`src/rtl/mod_arith_pkg.sv`:
```
// Shared types and helpers for the modular arithmetic datapath.
//   quarter_state_t : state encoding of the sequential modular divider
//   cnt_width()     : width of a counter that must hold values 0..shift
package mod_arith_pkg;

    typedef enum logic [1:0] {
        IDLE = 2'd0,
        RUN  = 2'd1,
        DONE = 2'd2
    } quarter_state_t;

    function automatic int cnt_width(input int shift);
        return (shift < 1) ? 1 : $clog2(shift + 1);
    endfunction

endpackage

```
`src/rtl/mod_halve_step.sv`:
```
// One modular halving step for an odd modulus: y = x * 2^-1 mod q.
// Combinational. Requires x < q and q odd; the result is then < q.
//   x : operand   (BITWIDTH)
//   q : modulus   (BITWIDTH, odd)
//   y : result    (BITWIDTH)
module mod_halve_step #(
    parameter int BITWIDTH = 8
) (
    input  logic [BITWIDTH-1:0] x,
    input  logic [BITWIDTH-1:0] q,
    output logic [BITWIDTH-1:0] y
);

    // One extra bit so x+q cannot wrap when q = 2^BITWIDTH-1.
    logic [BITWIDTH:0] sum;

    always_comb begin
        sum = {1'b0, x};
        if (x[0]) begin
            sum = {1'b0, x} + {1'b0, q};
        end
        y = BITWIDTH'(sum >> 1);
    end

endmodule

```
`src/rtl/mod_quarter_seq.sv`:
```
// Sequential modular divider by 2^SHIFT: oData = iData * (2^SHIFT)^-1 mod iQ.
// One modular halving per enabled cycle, start/valid handshake.
//   iClk   : clock, rising edge
//   iRstN  : asynchronous active-low reset
//   iEn    : clock enable, low freezes everything
//   iClr   : synchronous clear (only with iEn), beats iStart
//   iStart : start request, sampled with iData/iQ in IDLE or DONE
//   iData  : operand (must be < iQ)
//   iQ     : modulus (must be odd)
//   oBusy  : high while running
//   oValid : result valid, held until next accepted start or clear
//   oErr   : illegal operands, qualified by oValid
//   oData  : result
module mod_quarter_seq
    import mod_arith_pkg::*;
#(
    parameter int BITWIDTH = 8,
    parameter int SHIFT    = 2
) (
    input  logic                iClk,
    input  logic                iRstN,
    input  logic                iEn,
    input  logic                iClr,
    input  logic                iStart,
    input  logic [BITWIDTH-1:0] iData,
    input  logic [BITWIDTH-1:0] iQ,
    output logic                oBusy,
    output logic                oValid,
    output logic                oErr,
    output logic [BITWIDTH-1:0] oData
);

    localparam int CW = cnt_width(SHIFT);

    quarter_state_t      state;
    logic [BITWIDTH-1:0] x_reg;
    logic [BITWIDTH-1:0] q_reg;
    logic [BITWIDTH-1:0] x_next;
    logic [CW-1:0]       cnt;
    logic                operands_ok;

    mod_halve_step #(
        .BITWIDTH(BITWIDTH)
    ) u_halve (
        .x(x_reg),
        .q(q_reg),
        .y(x_next)
    );

    assign operands_ok = iQ[0] && (iData < iQ);

    always_ff @(posedge iClk or negedge iRstN) begin
        if (!iRstN) begin
            state  <= IDLE;
            x_reg  <= '0;
            q_reg  <= '0;
            cnt    <= '0;
            oBusy  <= 1'b0;
            oValid <= 1'b0;
            oErr   <= 1'b0;
            oData  <= '0;
        end else if (iEn) begin
            if (iClr) begin
                state  <= IDLE;
                x_reg  <= '0;
                q_reg  <= '0;
                cnt    <= '0;
                oBusy  <= 1'b0;
                oValid <= 1'b0;
                oErr   <= 1'b0;
                oData  <= '0;
            end else if (iStart && (state != RUN)) begin
                x_reg  <= iData;
                q_reg  <= iQ;
                cnt    <= CW'(SHIFT);
                oData  <= '0;
                if (operands_ok) begin
                    state  <= RUN;
                    oBusy  <= 1'b1;
                    oValid <= 1'b0;
                    oErr   <= 1'b0;
                end else begin
                    // Illegal operands skip RUN and report immediately.
                    state  <= DONE;
                    oBusy  <= 1'b0;
                    oValid <= 1'b1;
                    oErr   <= 1'b1;
                end
            end else begin
                case (state)
                    RUN: begin
                        x_reg <= x_next;
                        cnt   <= cnt - CW'(1);
                        if (cnt == CW'(1)) begin
                            state  <= DONE;
                            oBusy  <= 1'b0;
                            oValid <= 1'b1;
                            oData  <= x_next;
                        end
                    end
                    IDLE, DONE: begin
                    end
                    default: begin
                        state <= IDLE;
                    end
                endcase
            end
        end
    end

endmodule

```
`config.mk`:
```
export PLATFORM = ihp-sg13g2
export DESIGN_NAME = mod_quarter_seq
export DESIGN_NICKNAME = d
export VERILOG_FILES = /design/src/rtl/mod_arith_pkg.sv /design/src/rtl/mod_halve_step.sv /design/src/rtl/mod_quarter_seq.sv
export SDC_FILE = /design/constraint.sdc
export NUM_CORES = 1
export LEC_CHECK = 0
export BUFFER_PORTS_ARGS = -buffer_cell sg13g2_buf_1
export CORE_MARGIN = 22
export CORE_UTILIZATION = 45
export DETAILED_ROUTE_END_ITERATION = 12
export PLACE_DENSITY = 0.68
export SLEW_MARGIN = 40
export SYNTH_ARGS = -nofsm -noshare
export SYNTH_HDL_FRONTEND = slang
export SYNTH_SLANG_ARGS = --single-unit
```
`constraint.sdc`:
```
create_clock -name iClk -period 1.6 [get_ports iClk]
set_clock_uncertainty 0.15 [all_clocks]
set_input_delay 0.08 -clock iClk [delete_from_list [all_inputs] [get_ports iClk]]
set_output_delay 0.08 -clock iClk [all_outputs]
set_load 0.02 [all_outputs]
```
`ihp-sg13g2_excerpts/config.mk`:
```
# From ihp-sg13g2/config.mk (excerpt)
# A value set with ?= is a default, which the design's own settings replace.
export DONT_USE_CELLS += \
sg13g2_lgcp_1 \
sg13g2_sighold \
sg13g2_slgcp_1 \
sg13g2_dfrbp_2
export CORE_MARGIN ?= 17.5
export PLACE_DENSITY ?= 0.65
export MIN_ROUTING_LAYER    ?= Metal2
export MAX_ROUTING_LAYER    ?= Metal5
```
`ihp-sg13g2_excerpts/tech.lef`:
```
# From ihp-sg13g2/lef/sg13g2_tech.lef (excerpt)
LAYER Metal1
  TYPE ROUTING ;
  DIRECTION HORIZONTAL ;
  PITCH 0.42 ;
  WIDTH 0.16 ;
END Metal1
LAYER Metal2
  TYPE ROUTING ;
  DIRECTION VERTICAL ;
  PITCH 0.48 ;
  WIDTH 0.20 ;
END Metal2
LAYER Metal3
  TYPE ROUTING ;
  DIRECTION HORIZONTAL ;
  PITCH 0.42 ;
  WIDTH 0.20 ;
END Metal3
LAYER Metal4
  TYPE ROUTING ;
  DIRECTION VERTICAL ;
  PITCH 0.48 ;
  WIDTH 0.20 ;
END Metal4
LAYER Metal5
  TYPE ROUTING ;
  DIRECTION HORIZONTAL ;
  PITCH 0.42 ;
  WIDTH 0.20 ;
END Metal5
# From ihp-sg13g2/lef/sg13g2_stdcell.lef (excerpt)
SITE CoreSite
  CLASS CORE ;
  SIZE 0.48 BY 3.78 ;
END CoreSite
```
`ihp-sg13g2_excerpts/setRC.tcl`:
```
# From ihp-sg13g2/setRC.tcl (excerpt)
# kohm/um and pF/um, for estimates until the routed wires are extracted.
set_layer_rc -layer Metal2 -resistance 2.53519E-03 -capacitance 1.69121E-04
set_layer_rc -layer Metal3 -resistance 1.54329E-03 -capacitance 1.82832E-04
set_layer_rc -layer Metal4 -resistance 6.31424E-04 -capacitance 1.66454E-04
set_layer_rc -layer Metal5 -resistance 6.84051E-04 -capacitance 8.57431E-05
set_wire_rc -signal -resistance 2.07259E-03 -capacitance 1.73072E-04
set_wire_rc -clock -resistance 2.48603E-03 -capacitance 1.44812E-04
```
`ihp-sg13g2_excerpts/cells.lib`:
```
/* Parts of the Liberty data used for synthesis and timing (excerpt, values as in the source).
   Cells: for some kinds of gate, the type with the most instances after synthesis of run 1. Some
   cells of the worst setup path after synthesis of run 1 are included. Some of that path's arcs
   have their delay table, in full. Where several tables fit an arc's edges, the slowest sets its
   delay; tables that set no delay on this path are left out. Further tables are examples, with
   their first few index points only. Other cells, attributes and tables are omitted. */
/* ihp-sg13g2/lib/sg13g2_stdcell_typ_1p20V_25C.lib */
library (sg13g2_stdcell_typ_1p20V_25C) {
  delay_model : table_lookup;
  capacitive_load_unit (1,pf);
  leakage_power_unit : "1pW";
  time_unit : "1ns";
  voltage_unit : "1V";
  nom_temperature : 25;
  nom_voltage : 1.2;
  operating_conditions (sg13g2_stdcell_typ_1p20V_25C) {
    process : 1;
    temperature : 25;
    voltage : 1.2;
  }
  power_lut_template (POWER_7x7ds1) {
    variable_1 : input_transition_time;
    variable_2 : total_output_net_capacitance;
  }
  lu_table_template (TIMING_DELAY_7x7ds1) {
    variable_1 : input_net_transition;
    variable_2 : total_output_net_capacitance;
  }
  power_lut_template (passive_POWER_7x1ds1) {
    variable_1 : input_transition_time;
  }
  cell (sg13g2_a22oi_1) {
    area : 10.8486;
    pin (Y) {
      direction : "output";
      function : "!((A1*A2)+(B1*B2))";
      timing () {
        related_pin : "A1";
        timing_sense : negative_unate;
        timing_type : combinational;
        when : "(A2 * B1)";
        cell_fall (TIMING_DELAY_7x7ds1) {
          index_1 ("0.0186, 0.0966, 0.174, 0.3294, 0.6408, 1.263, 2.5074");
          index_2 ("0.001, 0.0234, 0.039, 0.0648, 0.108, 0.18, 0.3");
          values ( \
            "0.0444888, 0.13967, 0.203851, 0.309468, 0.486088, 0.779738, 1.26916", \
            "0.0760862, 0.181709, 0.246306, 0.351995, 0.528418, 0.822452, 1.31172", \
            "0.0964667, 0.219119, 0.286968, 0.394017, 0.570446, 0.864198, 1.35382", \
            "0.125164, 0.278817, 0.357611, 0.473245, 0.653671, 0.947439, 1.43627", \
            "0.165257, 0.368365, 0.467166, 0.605635, 0.80794, 1.11461, 1.60538", \
            "0.218782, 0.495993, 0.626001, 0.805434, 1.05386, 1.40935, 1.93562", \
            "0.289321, 0.667657, 0.847273, 1.08691, 1.41549, 1.86299, 2.49097" \
          );
        }
      }
    }
    pin (A1) {
      direction : "input";
      capacitance : 0.00310361;
    }
    pin (A2) {
      direction : "input";
      capacitance : 0.00309569;
    }
    pin (B1) {
      direction : "input";
      capacitance : 0.00303787;
    }
    pin (B2) {
      direction : "input";
      capacitance : 0.00301539;
    }
  }
  cell (sg13g2_dfrbpq_1) {
    area : 48.9888;
    cell_leakage_power : 510.516;
    pin (Q) {
      direction : "output";
      function : "IQ";
    }
    pin (CLK) {
      direction : "input";
      capacitance : 0.00276968;
      internal_power () {
        rise_power (passive_POWER_7x1ds1) {
          index_1 ("0.0186, 0.0966, 0.174");
          values ( \
            "0.0110468, 0.0106605, 0.0106869" \
          );
        }
      }
    }
    pin (D) {
      direction : "input";
      capacitance : 0.00141962;
    }
    pin (RESET_B) {
      direction : "input";
      capacitance : 0.00508666;
    }
    ff (IQ,IQN) {
      clear : "RESET_B'";
      clocked_on : "CLK";
      next_state : "D";
    }
  }
  cell (sg13g2_inv_1) {
    area : 5.4432;
    cell_leakage_power : 63.0032;
    pin (Y) {
      direction : "output";
      function : "!(A)";
    }
    pin (A) {
      direction : "input";
      capacitance : 0.00286745;
    }
  }
  cell (sg13g2_nand4_1) {
    area : 10.8864;
    pin (Y) {
      direction : "output";
      function : "!(A*B*C*D)";
      timing () {
        related_pin : "B";
        timing_sense : negative_unate;
        timing_type : combinational;
        cell_fall (TIMING_DELAY_7x7ds1) {
          index_1 ("0.0186, 0.0966, 0.174, 0.3294, 0.6408, 1.263, 2.5074");
          index_2 ("0.001, 0.0234, 0.039, 0.0648, 0.108, 0.18, 0.3");
          values ( \
            "0.0712232, 0.249198, 0.371532, 0.573904, 0.912287, 1.4768, 2.41725", \
            "0.0971045, 0.281225, 0.404159, 0.607289, 0.945852, 1.51009, 2.45048", \
            "0.115536, 0.311595, 0.435433, 0.638403, 0.97753, 1.54208, 2.48256", \
            "0.142168, 0.366828, 0.495835, 0.701153, 1.0408, 1.60588, 2.54714", \
            "0.179651, 0.458491, 0.602686, 0.821321, 1.16821, 1.73442, 2.67545", \
            "0.235331, 0.597597, 0.774187, 1.02576, 1.4034, 1.98936, 2.93715", \
            "0.322433, 0.80121, 1.02814, 1.34115, 1.78887, 2.44142, 3.4374" \
          );
        }
      }
    }
    pin (A) {
      direction : "input";
      capacitance : 0.00287103;
    }
    pin (B) {
      direction : "input";
      capacitance : 0.00301034;
    }
    pin (C) {
      direction : "input";
      capacitance : 0.00302907;
    }
    pin (D) {
      direction : "input";
      capacitance : 0.00299934;
    }
  }
  cell (sg13g2_o21ai_1) {
    area : 9.072;
    cell_leakage_power : 126.64;
    pin (Y) {
      direction : "output";
      function : "!((A1+A2)*B1)";
      internal_power () {
        related_pin : "B1";
        rise_power (POWER_7x7ds1) {
          index_1 ("0.0186, 0.0966, 0.174");
          index_2 ("0.001, 0.0234");
          values ( \
            "0.00172614, 0.00224959", \
            "0.00156982, 0.00200902", \
            "0.00172095, 0.00186158" \
          );
        }
      }
    }
    pin (A1) {
      direction : "input";
      capacitance : 0.00337155;
    }
    pin (A2) {
      direction : "input";
      capacitance : 0.0033406;
    }
    pin (B1) {
      direction : "input";
      capacitance : 0.00320963;
    }
  }
}
```
# Cells and area after synthesis of run 1, for the excerpt's cell types
[synth_cell_usage]
columns = ["lib_cell", "n", "area_um2"]
rows = [
  ["dfrbpq_1", 31, 1518.7],
  ["inv_1", 29, 157.9],
  ["o21ai_1", 28, 254.0],
  ["a22oi_1", 12, 130.2],
  ["nand4_1", 8, 87.1],
  ["types not in the excerpt (27)", 155, 1598.5],
  ["all cells", 263, 3746.3],
]

# Slew, load and delay along the worst setup path after synthesis of run 1
# OpenSTA, ideal clock, no wires.
[synth_path_start]
path_type = "register to register"
launch_clock_arrival_ns = 0.0000
[synth_path_arcs]
columns = ["lib_cell", "arc", "edges", "input_transition_ns", "fanout", "output_load_pF", "arc_delay_ns"]
rows = [
  ["dfrbpq_1", "CLK->Q", "rise->rise", 0.0000, 6, 0.0212, 0.2061],
  ["nand3_1", "A->Y", "rise->fall", 0.0947, 2, 0.0060, 0.1014],
  ["a221oi_1", "B2->Y", "fall->rise", 0.0846, 1, 0.0027, 0.1468],
  ["buf_2", "A->X", "rise->rise", 0.1059, 7, 0.0245, 0.1331],
  ["or2_1", "B->X", "rise->rise", 0.0630, 1, 0.0031, 0.0778],
  ["a22oi_1", "A1->Y", "rise->fall", 0.0250, 1, 0.0058, 0.0678],
  ["nor4_2", "A->Y", "fall->rise", 0.0636, 3, 0.0105, 0.1827],
  ["nand3b_1", "A_N->Y", "rise->rise", 0.1524, 1, 0.0031, 0.1098],
  ["nand4_1", "B->Y", "rise->fall", 0.0404, 1, 0.0014, 0.0819],
]
[synth_path_end]
arrival_ns = 1.1074
required_time_ns = 1.3185
path_slack_ns = 0.2111

==> results of run 1 <==
how the worst min path moves through the flow:
stage / to / slack, ns / start
final: oErr / 0.04 / iRstN
after global routing: cnt[0] / 0.03 / iRstN
after CTS: x_reg[5] / 0.02 / iData[5]
after detailed placement: oData[5] / 0.13 / oData[5]
after global placement: oData[1] / 0.12 / oData[1]
after floorplan: cnt[0] / 0.03 / iRstN
timing repair:
action / in CTS / in global routing
hold buffers: 17 / 0
setup endpoints to repair: 0 / 11
endpoints found under the hold margin: 16 / 0
gates resized for setup: 0 / 5
setup buffers: 0 / 6
metal layers:
layer	part of all wire	up-vias	wire [µm]	global-route usage
Metal5	0	-	0	0
Metal4	0.050	0	425	0.000263
Metal3	0.43	67	3680	0.0988
Metal2	0.52	985	4460	0.189
Metal1	-	1099	-	-
kinds of logic after synthesis:
family,count (synthesis),share of synthesized area
XOR/XNOR,9,0.0349
AND/OR/NAND/NOR,101,0.255
flip-flops,31,0.405
multiplexers,5,0.0242
buffers and inverters,41,0.0726
AO/OA/AOI/OAI,76,0.208
layout make-up:
class                      instances  area [µm²]
fill                             446        3400
multi-input combinational        191        1960
sequential                        31        1520
timing repair buffer              74         709
inverter                          30         165
clock buffer                       9         131
clock inverter                     1        5.44
layout by cell type, fill, tap and decap left out, types with 9 or more instances in the layout:
cell           instances
a21oi_1               21
a22oi_1               12
buf_1                 50
buf_4                 10
dfrbpq_1              29
dlygate4sd3_1         17
inv_1                 30
nand2_1               25
nand2b_1               9
nand3_1               14
o21ai_1               28
power by group through the flow:
stage	Clock [mW]	Sequential (mW)	Combinational (mW)
6_report	0.404	1.20	0.364
5_1_grt	0.439	1.21	0.403
4_1_cts	0.410	1.20	0.354
3_5_place_dp	0	1.21	0.327
3_3_place_gp	0	1.21	0.319
2_1_floorplan	0	1.21	0.219
critical path: stages:
cell           delay, ns
dlygate4sd3_1       0.36
buf_1               0.14
or2_1               0.14
o21ai_1             0.34
buf_1               0.23
a21oi_1             0.09
a22oi_1             0.09
metrics by stage:
step / TNS [ns] / hold WS (ns)
6_report: 0 / 0.0363
5_1_grt: -0.00524 / 0.0285
4_1_cts: 0 / 0.0231
3_5_place_dp: 0 / 0.130
3_3_place_gp: 0 / 0.122
2_1_floorplan: 0 / 0.0270
==> summary.txt, run 1 <==
STA
  • Min Tclk post-route: between 1.5 and 2 ns
  • Max-fanout violation count: 0
  • Final hold viol count: 0
  • Worst slew pin tran: 0.410 ns
  • Fmax: 0.658 GHz
  • Final setup vio count: 0
  • Slew Viols, Final: 0
  • Final setup margin: 0.0796 ns
  • Tcrit/Tclk final: 0.950
  • Worst-case headroom to the max-slew limit: 0.837

Power
  • Total power: 1.97 mW
  • NetSw: between 0.4 and 0.5 mW
  • Combinational share of power: 0.185
  • Sw Ratio: 0.233
  • Power Internal: 1.51 mW
  • Power per cell area: 439 mW/mm²
  • Clock share of power: 0.205
  • Total leakage power: 235 nW
  • Seq pwr share: 0.610
  • Maximum VDD drop: 3870 µV

Cells and area
  • Layout Utilization: 0.569
  • Cell area after layout: 0.00449 mm²
  • Share of cells above drive strength 1: 0.0774
  • P&R area growth vs syn: 19.8%
  • Final nets: 358
  • Finished Layout Cells: 336
  • ANT cells: 0

Global route
  • Grt ovf: 0
  • Total GRT Usage: 0.0690
  • Vias in the first global route: 2106
  • Antenna violations before repair: 0
  • Largest net degree at the start of global routing: 9
  • First-pass GRT wire length: 13500 µm

Critical path
  • Worst R2R End: oData[0]
  • Worst flop-to-flop path startpoint: state[1]
  • Setup crit start: iClr
  • Arrival @ worst endpoint: 1.47 ns
  • Max FO, Critical Path: 8
  • Worst Setup EP: x_reg[3]
  • Critical Path RT: 1.55 ns
  • Setup CP Type: in -> reg
  • R2R setup slack: 0.09 ns
  • R2R cell count: 6
  • Crit start category: input port
  • CP endpoint kind: flip-flop

Synthesis
  • Post-synth top area cell: dfrbpq_1
  • Most frequent cell after synthesis: dfrbpq_1
  • Post-synth top flop: dfrbpq_1
  • Number of synthesized register bits: 31
  • Syn_nets: around 280
  • Avg Inst Size Synth: 14.2 µm²
  • Post-Syn Area: 0.00375 mm²
  • Gate Count Post-Synth: around 260
  • Area contributors post-synth: dfrbpq_1 (41%), o21ai_1 (6.8%), a21oi_1 (5.1%)
  • List of most frequent post-synthesis cells: dfrbpq_1 (31), inv_1 (29), o21ai_1 (28)
  • Post-synth top area share: 0.405
  • Ys Warns: 1
  • Post-synthesis sequential area ratio: 0.405
  • Count of unique library cells instantiated by Yosys: 32

Die
  • Num tapcells: 0
  • Initial core utilization: 0.475
  • Die X: between 100 and 150 µm
  • Die Y: 135 µm
  • Core area: 0.00789 mm²
  • FP Rows: 23
  • Die area: 0.0183 mm²
  • Boundary Pins: 32

Routing
  • # DRC: 0
  • Vias per cell: 6.40
  • Routed vias: 2151
  • Initial detailed-routing violation count: 151
  • Routed len/inst: 25.5 µm
  • ANT nets after route: 0
  • Initial DRT Pass Iterations: 4
  • WL final: between 8000 and 9000 µm

Clocking
  • Clk slew on worst S/H paths: 0.04 ns
  • CTS tree: done
  • H-Tree Depth: 3
  • Clock sinks: 31
  • Root buffer cell: buf_4
  • Inserted Clock Buffers: 9
  • Max Root-Sink Buffers: 2
  • Worst-Skew Late Latency: 0.23 ns

Placed design
  • Post-place setup slack: around 0.035 ns
  • Inst Count DP: around 300
  • HPWL after detailed placement: 6340 µm
  • PortBufs: 31
  • Placed cell area: ~0.004 mm²
  • GP Congestion: 0.503

Run
  • Max-cap violations: 0

Outcome
  • Outcome: finished, final reports clean

Hold path
  • HP Class: in -> async
No activity file was read; power rests on OpenSTA's default activity.
==> inputs of run 2 (changes only) <==
--- a/config.mk
+++ b/config.mk
@@ -6,10 +6,11 @@
 export NUM_CORES = 1
 export LEC_CHECK = 0
 export BUFFER_PORTS_ARGS = -buffer_cell sg13g2_buf_1
+export CAP_MARGIN = 5
 export CORE_MARGIN = 22
-export CORE_UTILIZATION = 45
+export CORE_UTILIZATION = 58
 export DETAILED_ROUTE_END_ITERATION = 12
-export PLACE_DENSITY = 0.68
+export PLACE_DENSITY = 0.84
 export SLEW_MARGIN = 40
 export SYNTH_ARGS = -nofsm -noshare
 export SYNTH_HDL_FRONTEND = slang
==> summary.txt, run 2 (synthesis results as in run 1) <==
Outcome
  • Outcome: finished, final reports clean

Clocking
  • Clk slew on worst S/H paths: 0.04 ns (about the same)
  • H-Tree Depth: 3 (unchanged)
  • Clock sinks: 31 (unchanged)
  • Max Root-Sink Buffers: 2 (unchanged)
  • Worst-Skew Late Latency: 0.22 ns (about the same)
  • CTS tree: done
  • Inserted Clock Buffers: 9 (unchanged)
  • Root buffer cell: buf_4

Die
  • Die Y: 124 µm (-8.0%)
  • Num tapcells: 0 (unchanged)
  • FP Rows: 21 (-8.7%)
  • Die X: 124 µm (-8.0%)
  • Initial core utilization: 0.589 (+0.114)
  • Die area: 0.0155 mm² (-15%)
  • Core area: 0.00636 mm² (-19%)
  • Boundary Pins: 32 (unchanged)

Critical path
  • Max FO, Critical Path: 6 (-2)
  • CP max stage cell: dfrbpq_1
  • Max incr delay on CP: 0.21 ns (-0.15 ns)
  • Arrival @ worst endpoint: 1.45 ns (-0.02 ns)
  • Critical Path RT: 1.54 ns (about the same)
  • Crit-path cells: a21oi_1 > a221oi_1 > buf_2 > buf_1 > o21ai_1 > nand4_1 > o21ai_1 > a21oi_1 > nand2b_1
  • Crit start category: flip-flop
  • CP endpoint kind: flip-flop
  • Setup CP Type: reg -> reg

Cells and area
  • P&R area growth vs syn: 18.7%
  • Reg area: 0.00152 mm² (-0.24%)
  • Share of cells above drive strength 1: 0.0693 (-0.00810)
  • Multi-input gate area: 0.00196 mm² (unchanged)
  • Most frequent cells in the layout: buf_1 (47), dfrbpq_1 (31), inv_1 (30)
  • Final nets: 354 (-1.1%)
  • Layout Utilization: 0.699 (+0.130)
  • # fillers: 306 (-31%)
  • Commonest non-fill, non-tap cell in the layout: buf_1
  • ANT cells: 0 (unchanged)

Routing
  • Routed Metal4 length: 593 µm (+40%)
  • Routed len/inst: 23.5 µm (-7.7%)
  • Metal3 wire len: 3200 µm (-13%)
  • # DRC: 0 (unchanged)
  • WL final: 7820 µm (-8.8%)
  • Initial detailed-routing violation count: 197 (+30%)
  • Initial DRT Pass Iterations: 4 (unchanged)
  • ANT nets after route: 0 (unchanged)
  • Routed vias: 2121 (-1.4%)
  • Vias per cell: 6.39 (-0.21%)
  • Routed Metal2 length: 3990 µm (-11%)

STA
  • Slew Viols, Final: 0 (unchanged)
  • Tcrit/Tclk final: 0.942 (-0.00806)
  • Worst-case headroom to the max-slew limit: 0.832 (-0.00413)
  • Min Tclk post-route: 1.51 ns (-0.0129 ns)
  • Max-fanout violation count: 0 (unchanged)
  • Final setup vio count: 0 (unchanged)
  • Fmax: 0.663 GHz (+0.86%)
  • Worst slew pin tran: 0.420 ns (+0.0104 ns)
  • Unrepaired setup endpoints after global routing: no
  • Worst hold margin: 0.0276 ns (-0.00869 ns)
  • Final setup margin: 0.0925 ns (+0.0129 ns)
  • Final hold viol count: 0 (unchanged)
  • Final setup TNS: 0 ns (unchanged)

Global route
  • Antenna violations before repair: 0 (unchanged)
  • Grt ovf: 0 (unchanged)
  • Vias in the first global route: 1967 (-6.6%)
  • First-pass GRT wire length: 12200 µm (-9.8%)
  • Largest net degree at the start of global routing: 9 (unchanged)
  • Total GRT Usage: 0.0714 (+0.00239)

Placed design
  • HPWL after detailed placement: 5880 µm (-7.3%)
  • Post-place setup slack: 0.00547 ns (-0.0297 ns)
  • GP Congestion: 0.513 (+2.0%)
  • PortBufs: 31 (unchanged)

Power
  • Maximum VDD drop: 4050 µV (+4.6%)
  • Power per cell area: 434 mW/mm² (-1.1%)
  • Total leakage power: 145 nW (-38%)

Hold path
  • HP Class: in -> async

Run
  • Max-cap violations: 0 (unchanged)
==> run 2: critical path, delay by kind of cell, from the launching register on <==
kind,cells,cell delay (ns)
flip-flops,1,0.21
AO/OA/AOI/OAI,5,0.51
AND/OR/NAND/NOR,2,0.31
buffers and inverters,2,0.22
==> run 2: final timing paths <==
path | to | slack, ns | depth (start not counted) | from
max in group asynchronous | x_reg[5] | 0.90 | 3 | iRstN
worst min register to register | oData[5] | 0.13 | 2 | oData[5]
worst min-delay path | q_reg[0] | 0.03 | 1 | iRstN
worst max register to register | x_reg[7] | 0.09 | 9 | q_reg[0]
worst max-delay path | x_reg[7] | 0.09 | 9 | q_reg[0]
min in group iClk | x_reg[7] | 0.03 | 5 | iData[7]
==> run 2: power by group <==
part / switching [mW] / internal [mW]
sequential: 0.0516 / 1.15
combinational: 0.204 / 0.150
clock: 0.170 / 0.207
==> run 2: final cells by class <==
| cell class | count | share of cell area |
|---|---|---|
| Clock buffer | 9 | 0.0294 |
| Sequential cell | 31 | 0.341 |
| Clock inverter | 1 | 0.00122 |
| Multi-Input combinational cell | 191 | 0.440 |
| Inverter | 30 | 0.0371 |
| Timing Repair Buffer | 70 | 0.151 |
==> run 2: timing repair <==
action,4_1_cts,5_1_grt
setup buffers,0,2
setup endpoints to repair,0,10
hold endpoints to repair,18,0
gates resized for setup,0,2
hold buffers,17,0
==> run 2: through the flow <==
step / instances / power, mW / instance area [µm²]
6_report: 332 / 1.93 / 4450
5_1_grt: 332 / 2.02 / 4450
4_1_cts: 330 / 1.94 / 4430
3_5_place_dp: 303 / 1.53 / 4020
3_3_place_gp: 303 / 1.52 / 4020
2_1_floorplan: 263 / 1.43 / 3750
==> run 2: routing by layer <==
layer / track usage / up-vias / part of all wire
Metal4: 0.00122 / 4 / 0.076
Metal2: 0.197 / 930 / 0.51
Metal3: 0.100 / 99 / 0.41
Metal5: 0 / - / 0.0037
Metal1: - / 1088 / -
